===== src/rtl/multicycle_pkg.sv =====
// Shared encodings for the multicycle control path: FSM states, opcodes and
// the select-line encodings used by the datapath muxes and ALU control.
package multicycle_pkg;

    typedef enum logic [3:0] {
        ST_FETCH     = 4'd0,
        ST_DECODE    = 4'd1,
        ST_MEM_ADDR  = 4'd2,
        ST_MEM_READ  = 4'd3,
        ST_MEM_WB    = 4'd4,
        ST_MEM_WRITE = 4'd5,
        ST_R_EXEC    = 4'd6,
        ST_R_WB      = 4'd7,
        ST_ADDI_EXEC = 4'd8,
        ST_ADDI_WB   = 4'd9,
        ST_BRANCH    = 4'd10,
        ST_JUMP      = 4'd11
    } state_t;

    localparam logic [5:0] OP_RTYPE = 6'h00;
    localparam logic [5:0] OP_LW    = 6'h23;
    localparam logic [5:0] OP_SW    = 6'h2B;
    localparam logic [5:0] OP_BEQ   = 6'h04;
    localparam logic [5:0] OP_J     = 6'h02;
    localparam logic [5:0] OP_ADDI  = 6'h08;

    localparam logic [1:0] ALUB_REG_B   = 2'd0;
    localparam logic [1:0] ALUB_FOUR    = 2'd1;
    localparam logic [1:0] ALUB_IMM     = 2'd2;
    localparam logic [1:0] ALUB_IMM_SH2 = 2'd3;

    localparam logic [1:0] ALUOP_ADD   = 2'd0;
    localparam logic [1:0] ALUOP_SUB   = 2'd1;
    localparam logic [1:0] ALUOP_FUNCT = 2'd2;

    localparam logic [1:0] PCSRC_ALU    = 2'd0;
    localparam logic [1:0] PCSRC_ALUOUT = 2'd1;
    localparam logic [1:0] PCSRC_JUMP   = 2'd2;

endpackage


===== src/rtl/multicycle_control_fsm.sv =====
// Main sequencing controller of the multicycle datapath: steps each instruction
// through its states, drives all select lines, counts retirements.
module multicycle_control_fsm
    import multicycle_pkg::*;
#(
    parameter int CNT_WIDTH = 32
) (
    input  logic                 clk,
    input  logic                 reset,
    input  logic [5:0]           opcode,
    input  logic                 mem_ready,
    output logic                 pc_write,
    output logic                 pc_write_cond,
    output logic                 i_or_d,
    output logic                 mem_read,
    output logic                 mem_write,
    output logic                 ir_write,
    output logic                 mem_to_reg,
    output logic                 reg_dst,
    output logic                 reg_write,
    output logic                 alu_src_a,
    output logic [1:0]           alu_src_b,
    output logic [1:0]           alu_op,
    output logic [1:0]           pc_source,
    output logic [CNT_WIDTH-1:0] retired,
    output logic                 illegal
);

    localparam logic [CNT_WIDTH-1:0] CNT_ONE = 1;

    state_t state;
    state_t state_next;
    logic   retire;
    logic   illegal_hit;

    // NOTE: sequential state uses non-blocking assignments so every register
    // updates from the same pre-edge values.
    always_ff @(posedge clk or posedge reset) begin
        if (reset) begin
            state   <= ST_FETCH;
            retired <= '0;
            illegal <= 1'b0;
        end else begin
            state <= state_next;
            if (retire)      retired <= retired + CNT_ONE;
            if (illegal_hit) illegal <= 1'b1;
        end
    end

    // NOTE: every combinational output gets a default first, so no path
    // through the case can leave a value held (no inferred latch).
    always_comb begin
        state_next  = state;
        retire      = 1'b0;
        illegal_hit = 1'b0;
        case (state)
            ST_FETCH: if (mem_ready) state_next = ST_DECODE;
            ST_DECODE: begin
                case (opcode)
                    OP_LW, OP_SW: state_next = ST_MEM_ADDR;
                    OP_RTYPE:     state_next = ST_R_EXEC;
                    OP_ADDI:      state_next = ST_ADDI_EXEC;
                    OP_BEQ:       state_next = ST_BRANCH;
                    OP_J:         state_next = ST_JUMP;
                    default: begin
                        state_next  = ST_FETCH;
                        illegal_hit = 1'b1;
                    end
                endcase
            end
            ST_MEM_ADDR:  state_next = (opcode == OP_LW) ? ST_MEM_READ : ST_MEM_WRITE;
            ST_MEM_READ:  if (mem_ready) state_next = ST_MEM_WB;
            ST_MEM_WRITE: begin
                if (mem_ready) begin
                    state_next = ST_FETCH;
                    retire     = 1'b1;
                end
            end
            ST_R_EXEC:    state_next = ST_R_WB;
            ST_ADDI_EXEC: state_next = ST_ADDI_WB;
            ST_MEM_WB, ST_R_WB, ST_ADDI_WB, ST_BRANCH, ST_JUMP: begin
                state_next = ST_FETCH;
                retire     = 1'b1;
            end
            default:      state_next = ST_FETCH;
        endcase
    end

    always_comb begin
        pc_write      = 1'b0;
        pc_write_cond = 1'b0;
        i_or_d        = 1'b0;
        mem_read      = 1'b0;
        mem_write     = 1'b0;
        ir_write      = 1'b0;
        mem_to_reg    = 1'b0;
        reg_dst       = 1'b0;
        reg_write     = 1'b0;
        alu_src_a     = 1'b0;
        alu_src_b     = ALUB_REG_B;
        alu_op        = ALUOP_ADD;
        pc_source     = PCSRC_ALU;
        case (state)
            ST_FETCH: begin
                // Fetch commits only on the cycle memory delivers the word.
                mem_read  = 1'b1;
                alu_src_b = ALUB_FOUR;
                ir_write  = mem_ready & ~reset;
                pc_write  = mem_ready & ~reset;
            end
            ST_DECODE:    alu_src_b = ALUB_IMM_SH2;
            ST_MEM_ADDR: begin
                alu_src_a = 1'b1;
                alu_src_b = ALUB_IMM;
            end
            ST_MEM_READ: begin
                mem_read = 1'b1;
                i_or_d   = 1'b1;
            end
            ST_MEM_WB: begin
                reg_write  = 1'b1;
                mem_to_reg = 1'b1;
            end
            ST_MEM_WRITE: begin
                mem_write = 1'b1;
                i_or_d    = 1'b1;
            end
            ST_R_EXEC: begin
                alu_src_a = 1'b1;
                alu_op    = ALUOP_FUNCT;
            end
            ST_R_WB: begin
                reg_write = 1'b1;
                reg_dst   = 1'b1;
            end
            ST_ADDI_EXEC: begin
                alu_src_a = 1'b1;
                alu_src_b = ALUB_IMM;
            end
            ST_ADDI_WB:   reg_write = 1'b1;
            ST_BRANCH: begin
                alu_src_a     = 1'b1;
                alu_op        = ALUOP_SUB;
                pc_write_cond = 1'b1;
                pc_source     = PCSRC_ALUOUT;
            end
            ST_JUMP: begin
                pc_write  = 1'b1;
                pc_source = PCSRC_JUMP;
            end
            default: ;
        endcase
    end

endmodule


===== config.mk =====
export PLATFORM = ihp-sg13g2
export DESIGN_NAME = multicycle_control_fsm
export DESIGN_NICKNAME = d
export VERILOG_FILES = /design/src/rtl/multicycle_pkg.sv /design/src/rtl/multicycle_control_fsm.sv
export SDC_FILE = /design/constraint.sdc
export NUM_CORES = 1
export LEC_CHECK = 0
export BUFFER_PORTS_ARGS = -buffer_cell sg13g2_buf_4
export CORE_MARGIN = 18
export CORE_UTILIZATION = 55
export DETAILED_ROUTE_END_ITERATION = 8
export HOLD_SLACK_MARGIN = 0.02
export PLACE_DENSITY = 0.84
export SYNTH_ARGS = -nofsm -noshare
export SYNTH_HDL_FRONTEND = slang
export SYNTH_SLANG_ARGS = --single-unit

===== constraint.sdc =====
create_clock -name clk -period 2.63 [get_ports clk]
set_input_delay 0.263 -clock clk [delete_from_list [all_inputs] [get_ports clk]]
set_output_delay 0.263 -clock clk [all_outputs]
set_load 0.01 [all_outputs]

==> results of run 1 <==
[final timing paths]
path	from	endpoint	slack, ns
max	state[1]$_DFFE_PP0P_	pc_write	1.04
min in group asynchronous	reset	retired[5]$_DFFE_PP0P_	0.39
max in group asynchronous	reset	retired[16]$_DFFE_PP0P_	1.54
max reg2reg	state[2]$_DFFE_PP0P_	retired[22]$_DFFE_PP0P_	1.12
min reg2reg	illegal$_DFFE_PP0P_	illegal$_DFFE_PP0P_	0.29
min	mem_ready	state[0]$_DFFE_PP0P_	0.27
[sequential cells by signal, indices dropped and copies added, names as in the netlist]
signal / cells
state: 4
retired: 32
illegal: 1
[synth_stat cells, types with 4 or more instances]
cell type  instances
nor3_1             7
nand4_1           11
o21ai_1           10
nand2_1           20
nand2b_1           4
nor2b_1            4
inv_1             10
xnor2_1           26
dfrbpq_1          37
nor2_1            14
buf_1              6
nand3_1           17
xor2_1            10
a21oi_1            6
[stage by stage]
step | instance area [um2] | utilization (%) | setup slack (ns)
3_5_place_dp | 4440 | 69.3 | 1.12
2_1_floorplan | 3620 | - | 1.11
3_3_place_gp | 4440 | 69.3 | 1.16
5_1_grt | 4580 | 71.6 | 0.916
6_report | 4580 | 71.6 | 1.04
4_1_cts | 4580 | 71.6 | 1.04
[logic make-up (layout without fill, tap and decap cells)]
group	count (synthesis)	in the layout
simple gates	98	98
flops	37	37
xor+xnor	36	36
buf+inv	21	93
compound gates	19	19
mux	1	1
[final cells by class]
| type | count | area, um2 |
|---|---|---|
| fill | 289 | 1820 |
| sequential | 37 | 1810 |
| multi-input combinational | 154 | 1640 |
| timing repair buffer | 70 | 922 |
| clock buffer | 9 | 131 |
| inverter | 11 | 61.7 |
| clock inverter | 3 | 16.3 |
[worst max-delay path, stage by stage, from the launching register on]
cell and delay (ns):
dfrbpq_1 0.20, buf_1 0.14, or2_1 0.17, nor2_1 0.19
and4_1 0.23, or2_1 0.09, buf_4 0.09
[metal layers]
layer / share of wire, % / track usage [%] / up-vias
Metal4: 0.32 / 0 / 0
Metal5: 0 / 0 / -
Metal2: 56 / 18.4 / 734
Metal1: - / - / 893
Metal3: 44 / 10.8 / 8
[power groups by stage]
stage	Sequential (mW)	Combinational (mW)	Clock, mW
floorplan	0.840	0.100	0
global placement	0.843	0.197	0
detailed placement	0.843	0.200	0
CTS	0.834	0.200	0.261
global route	0.838	0.221	0.280
finish	0.834	0.197	0.257
==> run metrics, run 1 <==
Die Wd 117 um; clock sinks 37; Static Leakage 146 nW; Tapcells 0; Vias 1635; type of the tightest min-delay check in -> reg; Worst-path clk slew 0.04 ns; GRT overflow 0; Period Utilization, post-route 60.4%; H-tree depth reported by CTS 3; largest net degree at the start of global routing 9; total track usage 7.06%; clock share of power 20.0%; Iter 0 DRT Violations 62; Worst Path Required 2.37 ns; worst r2r path cells 6; Yosys top cell area share 50.1%; final net count 292; top post-synthesis cells by area dfrbpq_1 (50%), xnor2_1 (10%), nand3_1 (4.3%); Peak VDD IR 4980 uV; Metal3 WL 2910 um; antenna violations before repair 0; Final min period 1.59 ns; dpl cells 272; DR DRC count 0; Cell Pwr Density 281 nW/um2; simple-gate share of the synthesized area 25.4%; Post-CTS Resized 0; leading area contributor after synthesis dfrbpq_1; pins over their fanout limit 0; Mapped Area 3620 um2; final worst clock skew 0.00406 ns; Inserted Diodes 0; root buffer cell buf_4; post-synthesis mux area share 0.502%; sequential area share after synthesis 50.1%; Critical Setup Path Class reg -> out; Routed WL 6590 um; Synth cell types 32; Int Power 1.03 mW; worst-path maximum fanout 8; largest family of logic cells by synthesized area simple AND/OR/NAND/NOR gates; total power 1.29 mW; layout cell share with drive strength beyond 1 25.4%; Syn Area/Cell 17.1 um2; Core ar. 6400 um2; final setup fails 0; num rows 21; number of iterations in the first detailed-routing pass 4; Flop pwr share 64.7%; Final Non-Filler Cells 284; post-route ant nets 0; Compound-Gate Fraction of Synth Area 5.07%; Yosys Warn Count 1; Metal2 WL 3660 um; # Post-CTS Setup Buffers 0; clk buf depth 2; Top FF cell, synth dfrbpq_1; most common cell after layout, fill and taps aside buf_4; worst hold margin 0.270 ns; Synth Register Bits 37; post-synthesis cell count 212; DR WL Metal4 21 um; cts hold-fix bufs 0; WP data arrival 1.32 ns; RSZ-0062 raised after global routing false; WL/cell 23.2 um; detailed placement HPWL 5250 um; Vias/cell 5.76; Area Overhead vs Synth 26.8%; max-cap check violation count 0; fin. max-slew vios 0; total clock buffers created by CTS 9; combinational share of power 15.3%; status complete, no violations; slew at the pin closest to its max-slew limit 0.314 ns; Startpoint Class flip-flop; Port Buf Inserts 57; XOR/XNOR Fraction of Synth Area 14.5%; die extent in y 117 um; Setup TNS Final 0 ns; gpl congestion 0.495; global-route wire length before repair 10900 um; Max transition margin 87.5%; critical path endpoint category output pin; number of global-route vias before repair 1721; Synth Net Count 221; Max Clk Rate 630 MHz; I/O pin cnt 58; hold path cells 3; Net Switching 254 uW; Net Sw Frac 19.7%; clock latency on the worst-skew pair 0.23 ns; initial core utilization 56.5%; Hold Fails Final Rpt 0; CTS tree built; most frequent cells in the layout buf_4 (66), dfrbpq_1 (37), xnor2_1 (26); die area 13700 um2
Power figures use the tool's default switching activity.
==> run 2: changes to the inputs <==
CORE_UTILIZATION = 53   (was 55)
PLACE_DENSITY = 0.81   (was 0.84)
clock period = 1.5 ns   (was 2.63 ns; I/O delays follow)
==> run 2 against run 1 <==
Sequential cell count is the same. Final cell count grew 1.1%. Clock power grew 70%. Core utilization shrank 0.76 points. Sequential power grew 76%. First-iteration DRC count grew 8.1%. Worst hold slack lost 0.099 ns. Sequential share of layout area shrank 0.28 points. Clock-buffer cell count is the same. Critical path type is now reg -> reg. Critical endpoint is now retired[28]$_DFFE_PP0P_. Highest routed layer unchanged.
==> run metrics, run 2 (synthesized netlist as in run 1, its figures left out) <==
GRT overflow 0; largest net degree at the start of global routing 9; num rows 21; slew at the pin closest to its max-slew limit 0.344 ns; final net count 295; number of global-route vias before repair 1700; hold path cells 3; most frequent cells in the layout buf_4 (66), dfrbpq_1 (37), xnor2_1 (26); most common cell after layout, fill and taps aside buf_4; WL/cell 22.4 um; Tapcells 0; clock latency on the worst-skew pair 0.22 ns; biggest regs retired: 32 flops, state: 4 flops, illegal: 1 flops; WP data arrival 1.46 ns; Core ar. 6520 um2; global-route wire length before repair 10500 um; hold path start mem_ready; critical path endpoint category flip-flop; Max transition margin 86.3%; antenna violations before repair 0; Hold Fails Final Rpt 0; Final WS setup 0.128 ns; fin. max-slew vios 0; pins over their fanout limit 0; Port Buf Inserts 57; Inserted Diodes 0; Period Utilization, post-route 91.5%; die area 14100 um2; total clock buffers created by CTS 9; CTS tree built; status complete, no violations; Routed WL 6420 um; worst-path maximum fanout 8; Hold Crit Endpoint state[0]$_DFFE_PP0P_; Top reg by flops retired; clock sinks 37; root buffer cell buf_4; Metal3 WL 2790 um; DR WL Metal4 66 um; Critical Setup Path Class reg -> reg; Metal2 WL 3560 um; gpl congestion 0.491; die extent in y 119 um; initial core utilization 55.5%; Iter 0 DRT Violations 67; number of iterations in the first detailed-routing pass 4; Die Wd 119 um; RSZ-0062 raised after global routing false; Max Clk Rate 729 MHz; Setup TNS Final 0 ns; flip-flop count of the largest register after layout 32; worst reg2reg endpoint retired[28]$_DFFE_PP0P_; pre-CTS setup slack 0.142 ns; cts hold-fix bufs 0; Cell Pwr Density 488 nW/um2; Vias/cell 5.57; I/O pin cnt 58; Worst Path Required 1.59 ns; Worst R2R Setup Slack 0.13 ns; total track usage 6.62%; final worst clock skew 0.00394 ns; final setup fails 0; Startpoint Class flip-flop; worst r2r path cells 5; Peak VDD IR 3150 uV; max incr delay on CP 0.32 ns; Vias 1600; Worst-path clk slew 0.04 ns; Final min period 1.37 ns; layout cell share with drive strength beyond 1 26.1%; detailed placement HPWL 5180 um; Static Leakage 151 nW; type of the tightest min-delay check in -> reg; reg2reg start state[0]$_DFFE_PP0P_; post-route ant nets 0; H-tree depth reported by CTS 3; max-cap check violation count 0; clk buf depth 2; DR DRC count 0; critical path cell sequence nor2b_1 -> a221oi_1 -> nand3_1 -> nor2_1 -> xor2_1; Area Overhead vs Synth 27.7%; CP max stage cell a221oi_1
-- run 2: metal layers --
layer   global-route usage, %  vias up  part of all wire (%)
Metal2                   17.1      688                    56
Metal4                      0        0                   1.0
Metal1                      -      896                     -
Metal5                      0        -                     0
Metal3                   10.3       16                    43
-- run 2: final cells by class --
| class | count | area (um2) |
|---|---|---|
| Clock buffer | 9 | 131 |
| Timing Repair Buffer | 73 | 947 |
| Sequential cell | 37 | 1810 |
| Multi-Input combinational cell | 154 | 1650 |
| Fill cell | 304 | 1900 |
| Inverter | 11 | 61.7 |
| Clock inverter | 3 | 16.3 |
-- run 2: worst max-delay path by stage --
stage / end / startpoint / slack [ns]
after floorplan: pc_write / reset / 0.21
after global placement: retired[14]$_DFFE_PP0P_ / state[0]$_DFFE_PP0P_ / 0.16
after detailed placement: retired[14]$_DFFE_PP0P_ / state[0]$_DFFE_PP0P_ / 0.14
after CTS: reg_write / state[3]$_DFFE_PP0P_ / 0.11
after global routing: reg_write / state[2]$_DFFE_PP0P_ / 0.01
final: retired[28]$_DFFE_PP0P_ / state[0]$_DFFE_PP0P_ / 0.13
-- run 2: repair_timing --
| item | in CTS | in global routing |
|---|---|---|
| endpoints found under the setup margin | 0 | 4 |
| setup buffers | 0 | 2 |
| resized for setup | 0 | 1 |
-- run 2: critical path, delay by kind of cell, from the launching register on --
family           cells  cell delay (ns)
XOR/XNOR             1             0.12
AO/OA/AOI/OAI        1             0.32
flip-flops           1             0.25
AND/OR/NAND/NOR      3             0.54
-- run 2: per-stage QoR --
| step | std cells | cell area, um2 | utilization, % | power [mW] | hold WS [ns] |
|---|---|---|---|---|---|
| floorplan | 212 | 3620 | - | 1.65 | 0.284 |
| global placement | 273 | 4450 | 68.3 | 1.83 | 0.277 |
| detailed placement | 273 | 4450 | 68.3 | 1.83 | 0.283 |
| CTS | 285 | 4590 | 70.5 | 2.27 | 0.163 |
| global route | 287 | 4620 | 70.9 | 2.34 | 0.181 |
| finish | 287 | 4620 | 70.9 | 2.25 | 0.171 |
-- run 2: where the power goes --
| part | switching [mW] | internal [mW] | total, mW |
|---|---|---|---|
| Combinational | 0.169 | 0.180 | 0.349 |
| Clock | 0.212 | 0.225 | 0.437 |
| Sequential | 0.0547 | 1.41 | 1.47 |
==> run 3: changes to the inputs <==
CELL_PAD_IN_SITES_DETAIL_PLACEMENT = 2   (was default)
CELL_PAD_IN_SITES_GLOBAL_PLACEMENT = 2   (was default)
CORE_UTILIZATION = 34   (was 53)
PLACE_DENSITY = 0.8   (was 0.81)
==> run 3 against run 2 <==
Final cell count up 2.1%. Largest cell class unchanged. Sequential share of layout area down 0.49 points. Core utilization is 26 points lower. Total power is 1.3% higher. Global-route usage shrank 0.50 points. First-iteration DRC count up 94%. Final area is 1.3% higher. Sequential cell count unchanged. Via count is 5.8% higher. Clock power up 3%. Register-to-register slack better by 0.08 ns. Critical path type is now reg -> out.
==> run metrics, run 3 (synthesized netlist as in run 1, its figures left out) <==
H-tree depth reported by CTS 3; final worst clock skew 0.00371 ns; cts hold-fix bufs 0; Final Util 44.6%; cell family with the largest share of critical-path delay simple AND/OR/NAND/NOR gates; number of iterations in the first detailed-routing pass 3; Startpoint Class flip-flop; max incr delay on CP 0.23 ns; Port Buf Inserts 57; detailed placement HPWL 6400 um; Period Utilization, post-route 91.4%; clk buf depth 2; CTS tree built; Iter 0 DRT Violations 130; Int Power 1.82 mW; most frequent CP cell or2_1; critical path cell sequence buf_2 -> or2_1 -> nor2_1 -> and4_1 -> or2_1 -> buf_4; Max Clk Rate 730 MHz; global-route wire length before repair 13300 um; Max transition margin 89.5%; Vias 1692; flip-flop count of the largest register after layout 32; max-cap check violation count 0; Routed WL 8070 um; Top reg by flops retired; Final WS setup 0.130 ns; Hold Fails Final Rpt 0; Filler Cells Inserted 685; Cell Pwr Density 488 nW/um2; CP max stage cell dfrbpq_1; combinational share of power 16.1%; root buffer cell buf_4; Core ar. 10500 um2; Die Wd 139 um; Peak VDD IR 4100 uV; number of global-route vias before repair 1899; final net count 301; biggest regs retired: 32 flops, state: 4 flops, illegal: 1 flops; Worst Path Required 1.35 ns; total track usage 6.13%; num rows 27; initial core utilization 34.5%; die area 19400 um2; worst-path maximum fanout 8; Net Switching 462 uW; Static Leakage 385 nW; type of the tightest min-delay check in -> async; fin. max-slew vios 0; I/O pin cnt 58; post-route ant nets 0; total clock buffers created by CTS 9; DR DRC count 0; most common cell after layout, fill and taps aside buf_4; WL/cell 27.5 um; Vias/cell 5.77; die extent in y 139 um; clock sinks 37; clock latency on the worst-skew pair 0.22 ns; RSZ-0062 raised after global routing false; Area Overhead vs Synth 29.3%; Critical Setup Path Class reg -> out; status complete, no violations; Tapcells 0; WP data arrival 1.22 ns; most frequent cells in the layout buf_4 (67), dfrbpq_1 (37), xnor2_1 (26); critical path endpoint category output pin; buffer and inverter count on the worst path 2; Worst-path clk slew 0.04 ns; GRT overflow 0; Net Sw Frac 20.3%; pins over their fanout limit 0; Final min period 1.37 ns; Flop pwr share 64.2%; final setup fails 0; gpl congestion 0.489; antenna violations before repair 0; clock share of power 19.7%; layout cell share with drive strength beyond 1 26.6%; Setup TNS Final 0 ns; Inserted Diodes 0; slew at the pin closest to its max-slew limit 0.265 ns; largest net degree at the start of global routing 9; pre-CTS setup slack 0.0119 ns
==> run 3: changes by cell type in the layout (fill, tap and decap cells not counted), sizes merged <==
cell | before | now
buf | 82 | 88
==> run 3: path summary, 6_finish.rpt <==
| path | slack (ns) | endpoint | cells past startpoint | start |
|---|---|---|---|---|
| worst max-delay path | 0.13 | pc_write | 6 | state[2]$_DFFE_PP0P_ |
| worst min-delay path | 0.17 | illegal$_DFFE_PP0P_ | 2 | reset |
| worst max register to register | 0.21 | retired[18]$_DFFE_PP0P_ | 5 | retired[9]$_DFFE_PP0P_ |
| worst min register to register | 0.30 | illegal$_DFFE_PP0P_ | 1 | illegal$_DFFE_PP0P_ |
| max in group asynchronous | 0.79 | retired[3]$_DFFE_PP0P_ | 4 | reset |
| min in group clk | 0.17 | state[0]$_DFFE_PP0P_ | 3 | mem_ready |
==> run 3: layer usage <==
layer / up-vias / GRT usage (%) / routed length [um]
Metal1: 914 / - / -
Metal2: 773 / 16.5 / 4700
Metal3: 5 / 9.01 / 3360
Metal4: 0 / 0 / 16
Metal5: - / 0 / 0
==> run 3: metrics by stage <==
stage          std cells  total power [mW]  instance area (um2)  hold WS, ns
2_1_floorplan        212              1.65                 3620        0.284
3_3_place_gp         275              1.84                 4460        0.283
3_5_place_dp         275              1.85                 4460        0.285
4_1_cts              287              2.30                 4610        0.159
5_1_grt              293              2.38                 4680        0.156
6_report             293              2.28                 4680        0.167
==> run 3: repair_timing <==
action | CTS | global route
gates cloned | 0 | 0
setup buffers | 0 | 6
gates resized for setup | 0 | 3
pin swaps | 1 | 3
setup endpoints to repair | 4 | 19
==> run 3: cell type report <==
type | count | area (um2) | share of cell area [%]
Timing Repair Buffer | 79 | 1000 | 21.4
Sequential cell | 37 | 1810 | 38.8
Clock inverter | 3 | 16.3 | 0.349
Multi-Input combinational cell | 154 | 1650 | 35.4
Inverter | 11 | 61.7 | 1.32
Clock buffer | 9 | 131 | 2.79
==> run 3: power by group through the flow <==
stage / registers (mW) / clock network (mW) / logic, mW
global placement: 1.48 / 0 / 0.362
finish: 1.46 / 0.450 / 0.367
global route: 1.47 / 0.502 / 0.410
floorplan: 1.47 / 0 / 0.176
detailed placement: 1.48 / 0 / 0.372
CTS: 1.46 / 0.465 / 0.373
